--- src/rtl/alloc_req_ctl.sv ---
// alloc_req_ctl -- per-input-port requester for the M-N match allocator.
//
// Accepts a packet header, raises a request row towards the allocator, and
// waits for a grant on one of the acceptable resources. It then streams the
// packet's flits straight through to the crossbar, drops the request after the
// tail flit, and waits for the grant to fall. This is a four-phase
// req/gnt handshake, and the request never drops before the grant is used.
//
// Ports
//   clk, rst_n            clock, synchronous active-low reset
//   hdr_vld/hdr_rdy       header handshake; hdr_mask = acceptable resources,
//                         hdr_len = flit count minus one
//   req [M]               request row to allocator (registered)
//   gnt [M]               grant column from allocator
//   sel [M]               one-hot resource currently owned, 0 when none
//   fi_vld/fi_rdy/fi_data upstream flit handshake
//   fo_vld/fo_rdy/fo_data downstream (crossbar) flit handshake, zero latency
//   fo_tail               last flit of packet
//   err                   one-cycle protocol-violation pulse
module alloc_req_ctl #(
  parameter int M  = 2,
  parameter int DW = 32,
  parameter int LW = 4
) (
  input  logic          clk,
  input  logic          rst_n,
  input  logic          hdr_vld,
  output logic          hdr_rdy,
  input  logic [M-1:0]  hdr_mask,
  input  logic [LW-1:0] hdr_len,
  output logic [M-1:0]  req,
  input  logic [M-1:0]  gnt,
  output logic [M-1:0]  sel,
  input  logic          fi_vld,
  output logic          fi_rdy,
  input  logic [DW-1:0] fi_data,
  output logic          fo_vld,
  input  logic          fo_rdy,
  output logic [DW-1:0] fo_data,
  output logic          fo_tail,
  output logic          err
);

  typedef enum logic [1:0] {IDLE, REQ, XFER, REL} state_t;

  state_t        state;
  logic [M-1:0]  mask_q;
  logic [LW-1:0] cnt;
  logic          drop_seen;   // grant-loss already flagged for this packet

  logic [M-1:0]  v, v_low;
  logic          multi, in_xfer, beat;

  // Only grants on resources we asked for count.
  assign v       = gnt & mask_q;
  // Two's-complement trick isolates the lowest set bit.
  assign v_low   = v & (~v + M'(1));
  assign multi   = |(v & ~v_low);

  // Flit path is combinational so streaming adds no latency.
  assign in_xfer = (state == XFER);
  assign fo_vld  = in_xfer & fi_vld;
  assign fi_rdy  = in_xfer & fo_rdy;
  assign fo_data = fi_data;
  assign fo_tail = in_xfer && (cnt == '0);
  assign beat    = in_xfer & fi_vld & fo_rdy;

  always_ff @(posedge clk) begin
    if (!rst_n) begin
      state     <= IDLE;
      req       <= '0;
      sel       <= '0;
      hdr_rdy   <= 1'b0;
      err       <= 1'b0;
      cnt       <= '0;
      mask_q    <= '0;
      drop_seen <= 1'b0;
    end else begin
      err <= 1'b0;
      case (state)
        IDLE: begin
          hdr_rdy <= 1'b1;
          if (hdr_vld && hdr_rdy) begin
            mask_q <= hdr_mask;
            cnt    <= hdr_len;
            // An empty mask can never be served: consume and flag it.
            if (hdr_mask == '0) begin
              err <= 1'b1;
            end else begin
              state   <= REQ;
              req     <= hdr_mask;
              hdr_rdy <= 1'b0;
            end
          end
        end
        REQ: begin
          if (v != '0) begin
            sel       <= v_low;
            state     <= XFER;
            drop_seen <= 1'b0;
            if (multi) err <= 1'b1;
          end
        end
        XFER: begin
          if (!drop_seen && ((gnt & sel) == '0)) begin
            err       <= 1'b1;
            drop_seen <= 1'b1;
          end
          if (beat) begin
            if (cnt == '0) begin
              state <= REL;
              req   <= '0;
              sel   <= '0;
            end else begin
              cnt <= cnt - LW'(1);
            end
          end
        end
        REL: begin
          // Entered with req already low, so req stays low at least one cycle.
          if (v == '0) begin
            state   <= IDLE;
            hdr_rdy <= 1'b1;
          end
        end
        default: state <= IDLE;
      endcase
    end
  end

endmodule

--- config.mk ---
export PLATFORM = asap7
export DESIGN_NAME = alloc_req_ctl
export DESIGN_NICKNAME = d
export VERILOG_FILES = /design/src/rtl/alloc_req_ctl.sv
export SDC_FILE = /design/constraint.sdc
export NUM_CORES = 1
export LEC_CHECK = 0
export BUFFER_PORTS_ARGS = -buffer_cell BUFx3_ASAP7_75t_R
export CORE_MARGIN = 2.5
export CORE_UTILIZATION = 43
export CORNER = WC
export CTS_CLUSTER_DIAMETER = 15
export DETAILED_ROUTE_END_ITERATION = 6
export PLACE_DENSITY = 0.78
export SLEW_MARGIN = 25
export SYNTH_ARGS = -nofsm -noshare
export SYNTH_HDL_FRONTEND = slang
export SYNTH_SLANG_ARGS = --single-unit
export TNS_END_PERCENT = 30
--- constraint.sdc ---
# times in ps, capacitances in fF
create_clock -name clk -period 440 [get_ports clk]
set_clock_uncertainty 10 [all_clocks]
set_input_delay 0 -clock clk [delete_from_list [all_inputs] [get_ports clk]]
set_output_delay 0 -clock clk [all_outputs]
set_load 2 [all_outputs]
--- asap7_excerpts/config.mk ---
# From asap7/config.mk (excerpt)
# A value set with ?= is a default, which the design's own settings replace.
export DONT_USE_CELLS          = *x1p*_ASAP7* *xp*_ASAP7*
export DONT_USE_CELLS          += SDF* ICG*
export IO_PLACER_H             ?= M4
export IO_PLACER_V             ?= M5
export MIN_ROUTING_LAYER       ?= M2
export MIN_CLK_ROUTING_LAYER   ?= M4
export MAX_ROUTING_LAYER       ?= M7
--- asap7_excerpts/tech.lef ---
# From asap7/lef/asap7_tech_1x_201209.lef (excerpt)
LAYER M2
  TYPE ROUTING ;
  DIRECTION HORIZONTAL ;
  WIDTH 0.018 ;
  PITCH 0.045 0.036 ;
END M2
LAYER M3
  TYPE ROUTING ;
  DIRECTION VERTICAL ;
  PITCH 0.036 ;
  WIDTH 0.018 ;
END M3
LAYER M4
  TYPE ROUTING ;
  DIRECTION HORIZONTAL ;
  PITCH 0.048 ;
  WIDTH 0.024 ;
END M4
LAYER M5
  TYPE ROUTING ;
  DIRECTION VERTICAL ;
  PITCH 0.048 ;
  WIDTH 0.024 ;
END M5
LAYER M6
  TYPE ROUTING ;
  DIRECTION HORIZONTAL ;
  PITCH 0.064 ;
  WIDTH 0.032 ;
END M6
LAYER M7
  TYPE ROUTING ;
  DIRECTION VERTICAL ;
  PITCH 0.064 ;
  WIDTH 0.032 ;
  TYPE ROUTING ;
  DIRECTION VERTICAL ;
END M7
# From asap7/lef/asap7sc7p5t_28_R_1x_220121a.lef (excerpt)
SITE asap7sc7p5t
  CLASS CORE ;
  SIZE 0.054 BY 0.270 ;
END asap7sc7p5t
--- asap7_excerpts/setRC.tcl ---
# From asap7/setRC.tcl (excerpt)
# kohm/um and fF/um, for estimates until the routed wires are extracted.
set_layer_rc -layer M2 -resistance 4.62311E-02 -capacitance 1.84542E-01
set_layer_rc -layer M3 -resistance 3.63251E-02 -capacitance 1.53955E-01
set_layer_rc -layer M4 -resistance 2.03083E-02 -capacitance 1.89434E-01
set_layer_rc -layer M5 -resistance 1.93005E-02 -capacitance 1.71593E-01
set_layer_rc -layer M6 -resistance 1.18619E-02 -capacitance 1.76146E-01
set_layer_rc -layer M7 -resistance 1.25311E-02 -capacitance 1.47030E-01
set_wire_rc -signal -resistance 3.23151E-02 -capacitance 1.73323E-01
set_wire_rc -clock -resistance 5.13971E-02 -capacitance 1.44549E-01
--- asap7_excerpts/cells.lib ---
/* An excerpt, not the whole library; the values are those that the flow read. Cells: for some kinds
   of gate, the type with the most total area after synthesis. It also covers part of the worst
   setup path after synthesis. Some of that path's arcs have their delay table, with only the index
   points near the path's slews and loads. Of an arc's conditions, only those that set its delay on
   the path are kept. The other tables are samples, cut to their first index points. All files have
   the units and conditions of the first. Other cells, attributes and tables are omitted. */
/* asap7/lib/NLDM/asap7sc7p5t_AO_RVT_SS_nldm_211120.lib.gz */
library (asap7sc7p5t_AO_RVT_SS_nldm_211120) {
  delay_model : table_lookup;
  capacitive_load_unit (1,ff);
  leakage_power_unit : "1pW";
  time_unit : "1ps";
  voltage_unit : "1V";
  input_threshold_pct_fall : 50;
  input_threshold_pct_rise : 50;
  nom_temperature : 100;
  nom_voltage : 0.63;
  output_threshold_pct_fall : 50;
  output_threshold_pct_rise : 50;
  slew_lower_threshold_pct_fall : 10;
  slew_lower_threshold_pct_rise : 10;
  slew_upper_threshold_pct_fall : 90;
  slew_upper_threshold_pct_rise : 90;
  operating_conditions (PVT_0P63V_100C) {
    process : 1;
    temperature : 100;
    voltage : 0.63;
  }
  lu_table_template (delay_template_7x7_x1) {
    variable_1 : input_net_transition;
    variable_2 : total_output_net_capacitance;
  }
  cell (AO32x1_ASAP7_75t_R) {
    area : 0.11664;
    pin (Y) {
      direction : output;
      function : "(A1 * A2 * A3) + (B1 * B2)";
      timing () {
        related_pin : "B1";
        timing_sense : positive_unate;
        timing_type : combinational;
        when : "(A1 * A2 * !A3 * B2)";
        cell_fall (delay_template_7x7_x1) {
          index_1 ("20, 40");
          index_2 ("0.72, 1.44, 2.88");
          values ( \
            "46.2675, 51.5442, 60.2453", \
            "52.4547, 57.7129, 66.4182" \
          );
        }
      }
    }
    pin (A1) {
      direction : input;
      capacitance : 0.466978;
    }
    pin (A2) {
      direction : input;
      capacitance : 0.382854;
    }
    pin (A3) {
      direction : input;
      capacitance : 0.431154;
    }
    pin (B1) {
      direction : input;
      capacitance : 0.415392;
    }
    pin (B2) {
      direction : input;
      capacitance : 0.373094;
    }
  }
}
/* asap7/lib/NLDM/asap7sc7p5t_INVBUF_RVT_SS_nldm_220122.lib.gz */
library (asap7sc7p5t_INVBUF_RVT_SS_nldm_211120) {
  lu_table_template (delay_template_7x7_x1) {
    variable_1 : input_net_transition;
    variable_2 : total_output_net_capacitance;
  }
  power_lut_template (power_template_7x7_x1) {
    variable_1 : input_transition_time;
    variable_2 : total_output_net_capacitance;
  }
  cell (BUFx2_ASAP7_75t_R) {
    area : 0.0729;
    leakage_power () {
      value : 1885.9;
    }
    pin (Y) {
      direction : output;
      function : "A";
      internal_power () {
        related_pin : "A";
        rise_power (power_template_7x7_x1) {
          index_1 ("5, 10");
          index_2 ("1.44, 2.88, 5.76");
          values ( \
            "0.136934, 0.143171, 0.148052", \
            "0.135041, 0.141069, 0.146002" \
          );
        }
      }
    }
    pin (A) {
      direction : input;
      capacitance : 0.5065;
    }
  }
  cell (BUFx6f_ASAP7_75t_R) {
    area : 0.1458;
    pin (Y) {
      direction : output;
      function : "A";
      timing () {
        related_pin : "A";
        timing_sense : positive_unate;
        timing_type : combinational;
        cell_fall (delay_template_7x7_x1) {
          index_1 ("20, 40");
          index_2 ("5.76, 11.52");
          values ( \
            "32.1925, 37.8381", \
            "39.0962, 44.7122" \
          );
        }
      }
    }
    pin (A) {
      direction : input;
      capacitance : 1.11924;
    }
  }
  cell (INVx1_ASAP7_75t_R) {
    area : 0.04374;
    leakage_power () {
      value : 707.158;
    }
    pin (Y) {
      direction : output;
      function : "!A";
    }
    pin (A) {
      direction : input;
      capacitance : 0.578766;
    }
  }
}
/* asap7/lib/NLDM/asap7sc7p5t_OA_RVT_SS_nldm_211120.lib.gz */
library (asap7sc7p5t_OA_RVT_SS_nldm_211120) {
  cell (OA211x2_ASAP7_75t_R) {
    area : 0.11664;
    leakage_power () {
      value : 2244.72;
    }
    pin (Y) {
      direction : output;
      function : "(A1 * B * C) + (A2 * B * C)";
    }
    pin (A1) {
      direction : input;
      capacitance : 0.452518;
    }
    pin (A2) {
      direction : input;
      capacitance : 0.481403;
    }
    pin (B) {
      direction : input;
      capacitance : 0.364942;
    }
    pin (C) {
      direction : input;
      capacitance : 0.375156;
    }
  }
}
/* asap7/lib/NLDM/asap7sc7p5t_SEQ_RVT_SS_nldm_220123.lib */
library (asap7sc7p5t_SEQ_RVT_SS_nldm_220123) {
  lu_table_template (delay_template_7x7) {
    variable_1 : input_net_transition;
    variable_2 : total_output_net_capacitance;
  }
  power_lut_template (passive_power_template_7x1) {
    variable_1 : input_transition_time;
  }
  cell (DFFHQNx1_ASAP7_75t_R) {
    area : 0.2916;
    leakage_power () {
      value : 3148.24;
    }
    pin (QN) {
      direction : output;
      function : "IQN";
      timing () {
        related_pin : "CLK";
        timing_sense : non_unate;
        timing_type : rising_edge;
        cell_rise (delay_template_7x7) {
          index_1 ("5, 10");
          index_2 ("5.76, 11.52");
          values ( \
            "110.158, 148.157", \
            "111.962, 149.964" \
          );
        }
      }
    }
    pin (CLK) {
      direction : input;
      capacitance : 0.446638;
      internal_power () {
        when : "(!D * !QN)";
        fall_power (passive_power_template_7x1) {
          index_1 ("5, 10");
          values ( \
            "0.451302, 0.449199" \
          );
        }
      }
    }
    pin (D) {
      direction : input;
      capacitance : 0.524726;
    }
    ff (IQN,IQNN) {
      clocked_on : "CLK";
      next_state : "!D";
    }
  }
}
/* asap7/lib/NLDM/asap7sc7p5t_SIMPLE_RVT_SS_nldm_211120.lib.gz */
library (asap7sc7p5t_SIMPLE_RVT_SS_nldm_211120) {
  lu_table_template (delay_template_7x7_x1) {
    variable_1 : input_net_transition;
    variable_2 : total_output_net_capacitance;
  }
  cell (OR3x1_ASAP7_75t_R) {
    area : 0.08748;
    pin (Y) {
      direction : output;
      function : "(A) + (B) + (C)";
      timing () {
        related_pin : "C";
        timing_sense : positive_unate;
        timing_type : combinational;
        cell_fall (delay_template_7x7_x1) {
          index_1 ("20, 40");
          index_2 ("0.72, 1.44, 2.88, 5.76");
          values ( \
            "46.2898, 51.8108, 60.8392, 76.32", \
            "49.9615, 55.4759, 64.4735, 79.9924" \
          );
        }
      }
    }
    pin (A) {
      direction : input;
      capacitance : 0.549179;
    }
    pin (B) {
      direction : input;
      capacitance : 0.510903;
    }
    pin (C) {
      direction : input;
      capacitance : 0.511424;
    }
  }
}
# == Yosys cells after proc, flatten, opt, wreduce, memory -nomap -nowiden ==
# Cells that the tools add are included.
# word_totals
regBits,15
latchBits,0
ram_bits,0
mem_bits_ro,0
input_bits,45
out_inout_bits,41
wordCells,81
mem_count,0
# classes
n_addsub,2
multipliers,0
div,0
order_cmp,0
eq_ne,11
n_shift,0
n_mux,30
bitwise_logic,9
n_reduce_logical,21
# ops
cell,n
2-bit 2-to-1 mux,11
4-bit 2-to-1 mux,3
2-bit inequality test (second input constant),5
1-bit 2-to-1 mux,9
2-bit bitwise AND,4
2-bit logical NOT,4
2-bit case mux with 2 select lines,2
2-bit case mux with 4 select lines,1
4-bit case mux with 2 select lines,1
4-bit AND reduction,2
2-bit nonzero test,4
2-bit by 1-bit inequality test with 1-bit output (second input constant),3
6-bit AND reduction,1
5-bit AND reduction,1
2-bit equality test (second input constant),2
4-bit logical NOT,1
2-bit NOT,2
1-bit case mux with 2 select lines,2
2-bit AND reduction,2
4-bit by 1-bit subtractor with 4-bit output (second input constant),1
1-bit bitwise AND,3
1-bit logical AND,3
1-bit case mux with 3 select lines,1
3-bit AND reduction,1
other kinds (4),4

# == Longest topological paths before layout ==
# depth
depth_word,10
depth_mapped,6
mapped_depth_nobuf,4

# == Worst setup path before layout ==
# OpenSTA, ideal clock, no wires.
# synth_path
path_kind,reg-to-reg
startpoint,reg state[1]
endpoint,reg req[0]
setup_ps,8.2
t_arrival_ps,352.0
t_required_ps,421.8
path_slack_ps,69.8
path_stages_with_launch,7
path_buffers,2
synth_period_minus_slack_ps,370.2
path_cell_list,DFFHQNx1 NAND2x2 OR3x1 BUFx6f OA211x2 AO32x1 BUFx3
# synth_via
elab_chain_len,5
elab_cells_between_ends,11
classes_between,5 x eq/ne; 1 x mux; 2 x bitwise; 3 x reduce/logical
# synth_lines
element,line,source
start: declaration,46,state_t state;
start signal: assignment,70,state <= IDLE;
start signal: assignment,90,state <= REQ;
start signal: assignment,99,state <= XFER;
2-bit equality test,"61, 80",
1-bit bitwise AND (2 in series),66,assign beat = in_xfer & fi_vld & fo_rdy;
2-bit by 1-bit inequality test with 1-bit output (no source line),--,
5-bit AND reduction (no source line),--,
end signal: assignment,91,req <= hdr_mask;
end: declaration,31,"output logic [M-1:0] req,"
# Several ways; a longest one is shown, not always the timed one.
# A chain may end at the register's enable or synchronous reset.

# == Worst setup path in the final report ==
# layout_path
startpoint,reg state[1]
endpoint,reg cnt[3]
# layout_via
elab_chain_len,5
elab_cells_between_ends,10
classes_between,4 x eq/ne; 1 x mux; 2 x bitwise; 3 x reduce/logical
# layout_lines
element,line,source
2-bit equality test,"61, 80",
1-bit bitwise AND (2 in series),66,
2-bit by 1-bit inequality test with 1-bit output (no source line),--,
4-bit AND reduction (no source line),--,
end signal: assignment,85,cnt <= hdr_len;
end signal: assignment,115,cnt <= cnt - LW'(1);
end: declaration,48,logic [LW-1:0] cnt;
# Several ways; a longest one is shown, not always the timed one.

# == Cells and area after synthesis, for the excerpt's cell types ==
# synth_cells_by_type
lib_cell,n,total_area_um2
DFFHQNx1,15,4.374
BUFx2,42,3.062
OA211x2,10,1.166
INVx1,19,0.831
AO32x1,6,0.700
BUFx6f,2,0.292
OR3x1,3,0.262
types not in the excerpt (18),47,5.103
total,144,15.790

# == Worst setup path after synthesis, arc by arc ==
# OpenSTA, ideal clock, no wires.
# synth_path_start
path_kind,reg-to-reg
launch_clk_at_ps,0.0
# synth_arcs
lib_cell,pins,edges,input_transition_ps,fanout,load_fF,cell_delay_ps
DFFHQNx1,CLK to QN,rise to rise,0.0,8,5.94,109.6
NAND2x2,B to Y,rise to fall,99.6,4,2.31,28.8
OR3x1,C to Y,fall to fall,34.3,2,1.60,55.4
BUFx6f,A to Y,fall to fall,27.9,10,6.85,36.0
OA211x2,A1 to Y,fall to fall,19.0,2,0.83,49.4
AO32x1,B1 to Y,fall to fall,21.4,1,0.59,45.7
BUFx3,A to Y,fall to fall,17.4,1,0.52,27.0
# synth_capture
t_arrival_ps,352.0
t_required_ps,421.8
path_slack_ps,69.8

==> qor.yml <==
floorplan:
  die_y_um: 11.06
  die_w_um: 11.06
  dieArea_um2: 122.3
  boundaryPins: 86
  coreArea_um2: 33.99
  initial_core_util_pct: 46.46
  rows: 21
clock_network:
  cts_resized: 0
  cts-root-buf: "BUFx2"
  numCtsBuffers: 3
  cts_sinks: 15
  cts_tree: "built"
  insertion_delay_ps: 63
  cts_max_path_buffers: 2
  cts.clk_slew.worst_paths_ps: 41
  h-tree-depth: 1
worst_setup_path:
  cp.arrival_ps: 456
  r2r_end: "cnt[3]$_SDFFE_PN0P_"
  r2r_slack_ps: 20
  crit_type: "reg -> reg"
  required_ps: 476
  end_kind: "flip-flop"
  crit_fanout: 11
  reg2reg_depth: 5
  start_kind: "flip-flop"
  worstSetupStartpoint: "state[1]$_SDFFE_PN0P_"
  r2r-start: "state[1]$_SDFFE_PN0P_"
  cp-endpoint: "cnt[3]$_SDFFE_PN0P_"
drt:
  drt-wirelength-per-cell_um: 2.291
  first_pass_iters: 2
  remaining_drc_errors: 0
  via_count: 1306
  drt_iter0_markers: 31
  wirelength_um: 488
  routed_via_density: 6.131
  ant_nets: 0
timing:
  grt_setup_unrepaired: "no"
  finalHoldViolCount: 0
  timing.final.crit_share_pct: 95.54
  tightest_slew_ps: 136.0
  setup_viol: 0
  finalCriticalPeriod_ps: 420.4
  finalMaxSlewViolations: 0
  fin_tns_setup_ps: 0
  max_freq_mhz: 2379
  slew-limit-headroom_pct: 57.50
placement:
  place_area_um2: 15.31
  dp_hpwl_um: 243
  numPortBuffers: 21
  routabilityCongestion: 0.4801
layout:
  fill_cells: 187
  layout-drive-gt1-share_pct: 56.73
  multi_input_area_um2: 6.911
  syn_to_final_growth_pct: 20.96
  mostFrequentLayoutCells: "53 x BUFx2, 21 x BUFx3, 19 x INVx1"
  final_common_cell: "BUFx2"
  finalInstanceArea_um2: 19.10
  seqCellArea_um2: 4.374
  nets: 217
  num_antenna_cells: 0
global_route:
  grt_remaining_overflow: 0
  grt_first_pass_wirelength_um: 707
  grt_pass1_vias: 1317
  grt_use_total_pct: 4.614
  grt_max_degree: 17
min_path:
  min_delay_path_depth: 4
  hold_path_class: "in -> reg"
power_and_ir_drop:
  power_density_nw_per_um2: 6382
  ir_drop_uv: 1488
  p_leak_nw: 238.6
synth:
  syn_inst: 144
  ys_ff_latch: 15
  netlist_area_um2: 15.79
  avgSynthCellArea_um2: 0.1097
  yosysSeqAreaShare_pct: 27.70
  synth_nets: 189
  synth_cell_types: 25
  yosysWarnings: 1
status:
  status: "complete, no violations"
run:
  drv_cap: 0
[power by group]
part,switching [mW],internal (mW),total [mW]
clock,0.00992,0.00718,0.0171
combinational,0.0265,0.0294,0.0561
sequential,0.00683,0.0418,0.0486
[per-layer routing]
metal | vias up | wire, µm | global-route usage (%)
M5 | 0 | 51 | 3.167
M7 | - | 0 | 0
M3 | 125 | 180 | 7.253
M1 | 505 | - | -
M6 | 0 | 0 | 0
M2 | 638 | 149 | 7.177
M4 | 38 | 107 | 5.846
[worst min path at each step]
stage,end,start
after floorplan,cnt[2]$_SDFFE_PN0P_,rst_n
after global routing,sel[0]$_SDFFE_PN0P_,gnt[0]
after global placement,fo_data[14],fi_data[14]
after CTS,cnt[0]$_SDFFE_PN0P_,hdr_len[0]
after detailed placement,fo_data[14],fi_data[14]
final,sel[0]$_SDFFE_PN0P_,gnt[0]
[cells by family after synthesis]
| family | Yosys count | share of synthesized area, % |
|---|---|---|
| buffers and inverters | 67 | 28.53 |
| AOI/OAI and AO/OA | 32 | 24.84 |
| and+or+nand+nor | 29 | 17.91 |
| DFF | 15 | 27.70 |
| xor gates and xnor gates | 1 | 1.016 |
[flip-flops by register name (all words and copies together), names as in the netlist]
signal and cells:
req 2, cnt 4, mask_q 2, sel 2
drop_seen 1, hdr_rdy 1, state 2, err 1
[cell type report]
type | instances | share of cell area [%]
clock buffer | 4 | 1.527
inverter | 20 | 4.656
multi-input combinational | 62 | 36.18
sequential | 15 | 22.90
tap | 42 | 6.412
timing repair buffer | 70 | 28.32
[synth_stat cells]
master     n  area share (%)
DFFHQNx1  15              28
AND3x1     5             2.8
NOR2x1     3             1.7
AND2x2     4             2.2
XNOR2x2    1             1.0
AOI21x1    2             1.5
AO32x1     6             4.4
BUFx6f     2             1.8
AO21x1     1            0.55
NAND2x1    5             2.8
OR3x1      3             1.7
BUFx3      3             1.7
OA211x2   10             7.4
AOI221x1   2             2.6
INVx1     19             5.3
OR2x2      1            0.55
AO22x1     4             3.3
OR5x1      1            0.74
NAND2x2    1            0.92
BUFx2     42              19
NAND3x1    2             2.0
AND4x1     4             2.6
INVx2      1            0.37
AO221x1    2             1.8
OA21x2     5             3.2
[worst max-delay path: stages, from the launching register on]
cell,delay [ps]
DFFHQNx1,126
NAND2x2,40
OR3x1,86
AO221x1,71
AO32x1,41
BUFx2,28
[per-stage QoR]
| step | setup WS, ps | hold WS (ps) | utilization (%) | instances | power [mW] |
|---|---|---|---|---|---|
| after global placement | 59.56 | -9.959 | 45.05 | 161 | 0.09675 |
| final | 19.61 | 3.104 | 56.20 | 213 | 0.1219 |
| after detailed placement | 50.59 | -9.959 | 45.05 | 161 | 0.09760 |
| after floorplan | 69.80 | 8.502 | - | 144 | 0.09862 |
| after global routing | 0.8071 | 0.3875 | 56.20 | 213 | 0.1267 |
| after CTS | 21.83 | 0.6338 | 55.77 | 211 | 0.1222 |
[what timing repair did]
action	in CTS	in global routing
hold buffers	46	2
hold endpoints to repair	46	2
setup buffers	0	0
Note: power is estimated with default switching activity, not from simulation.
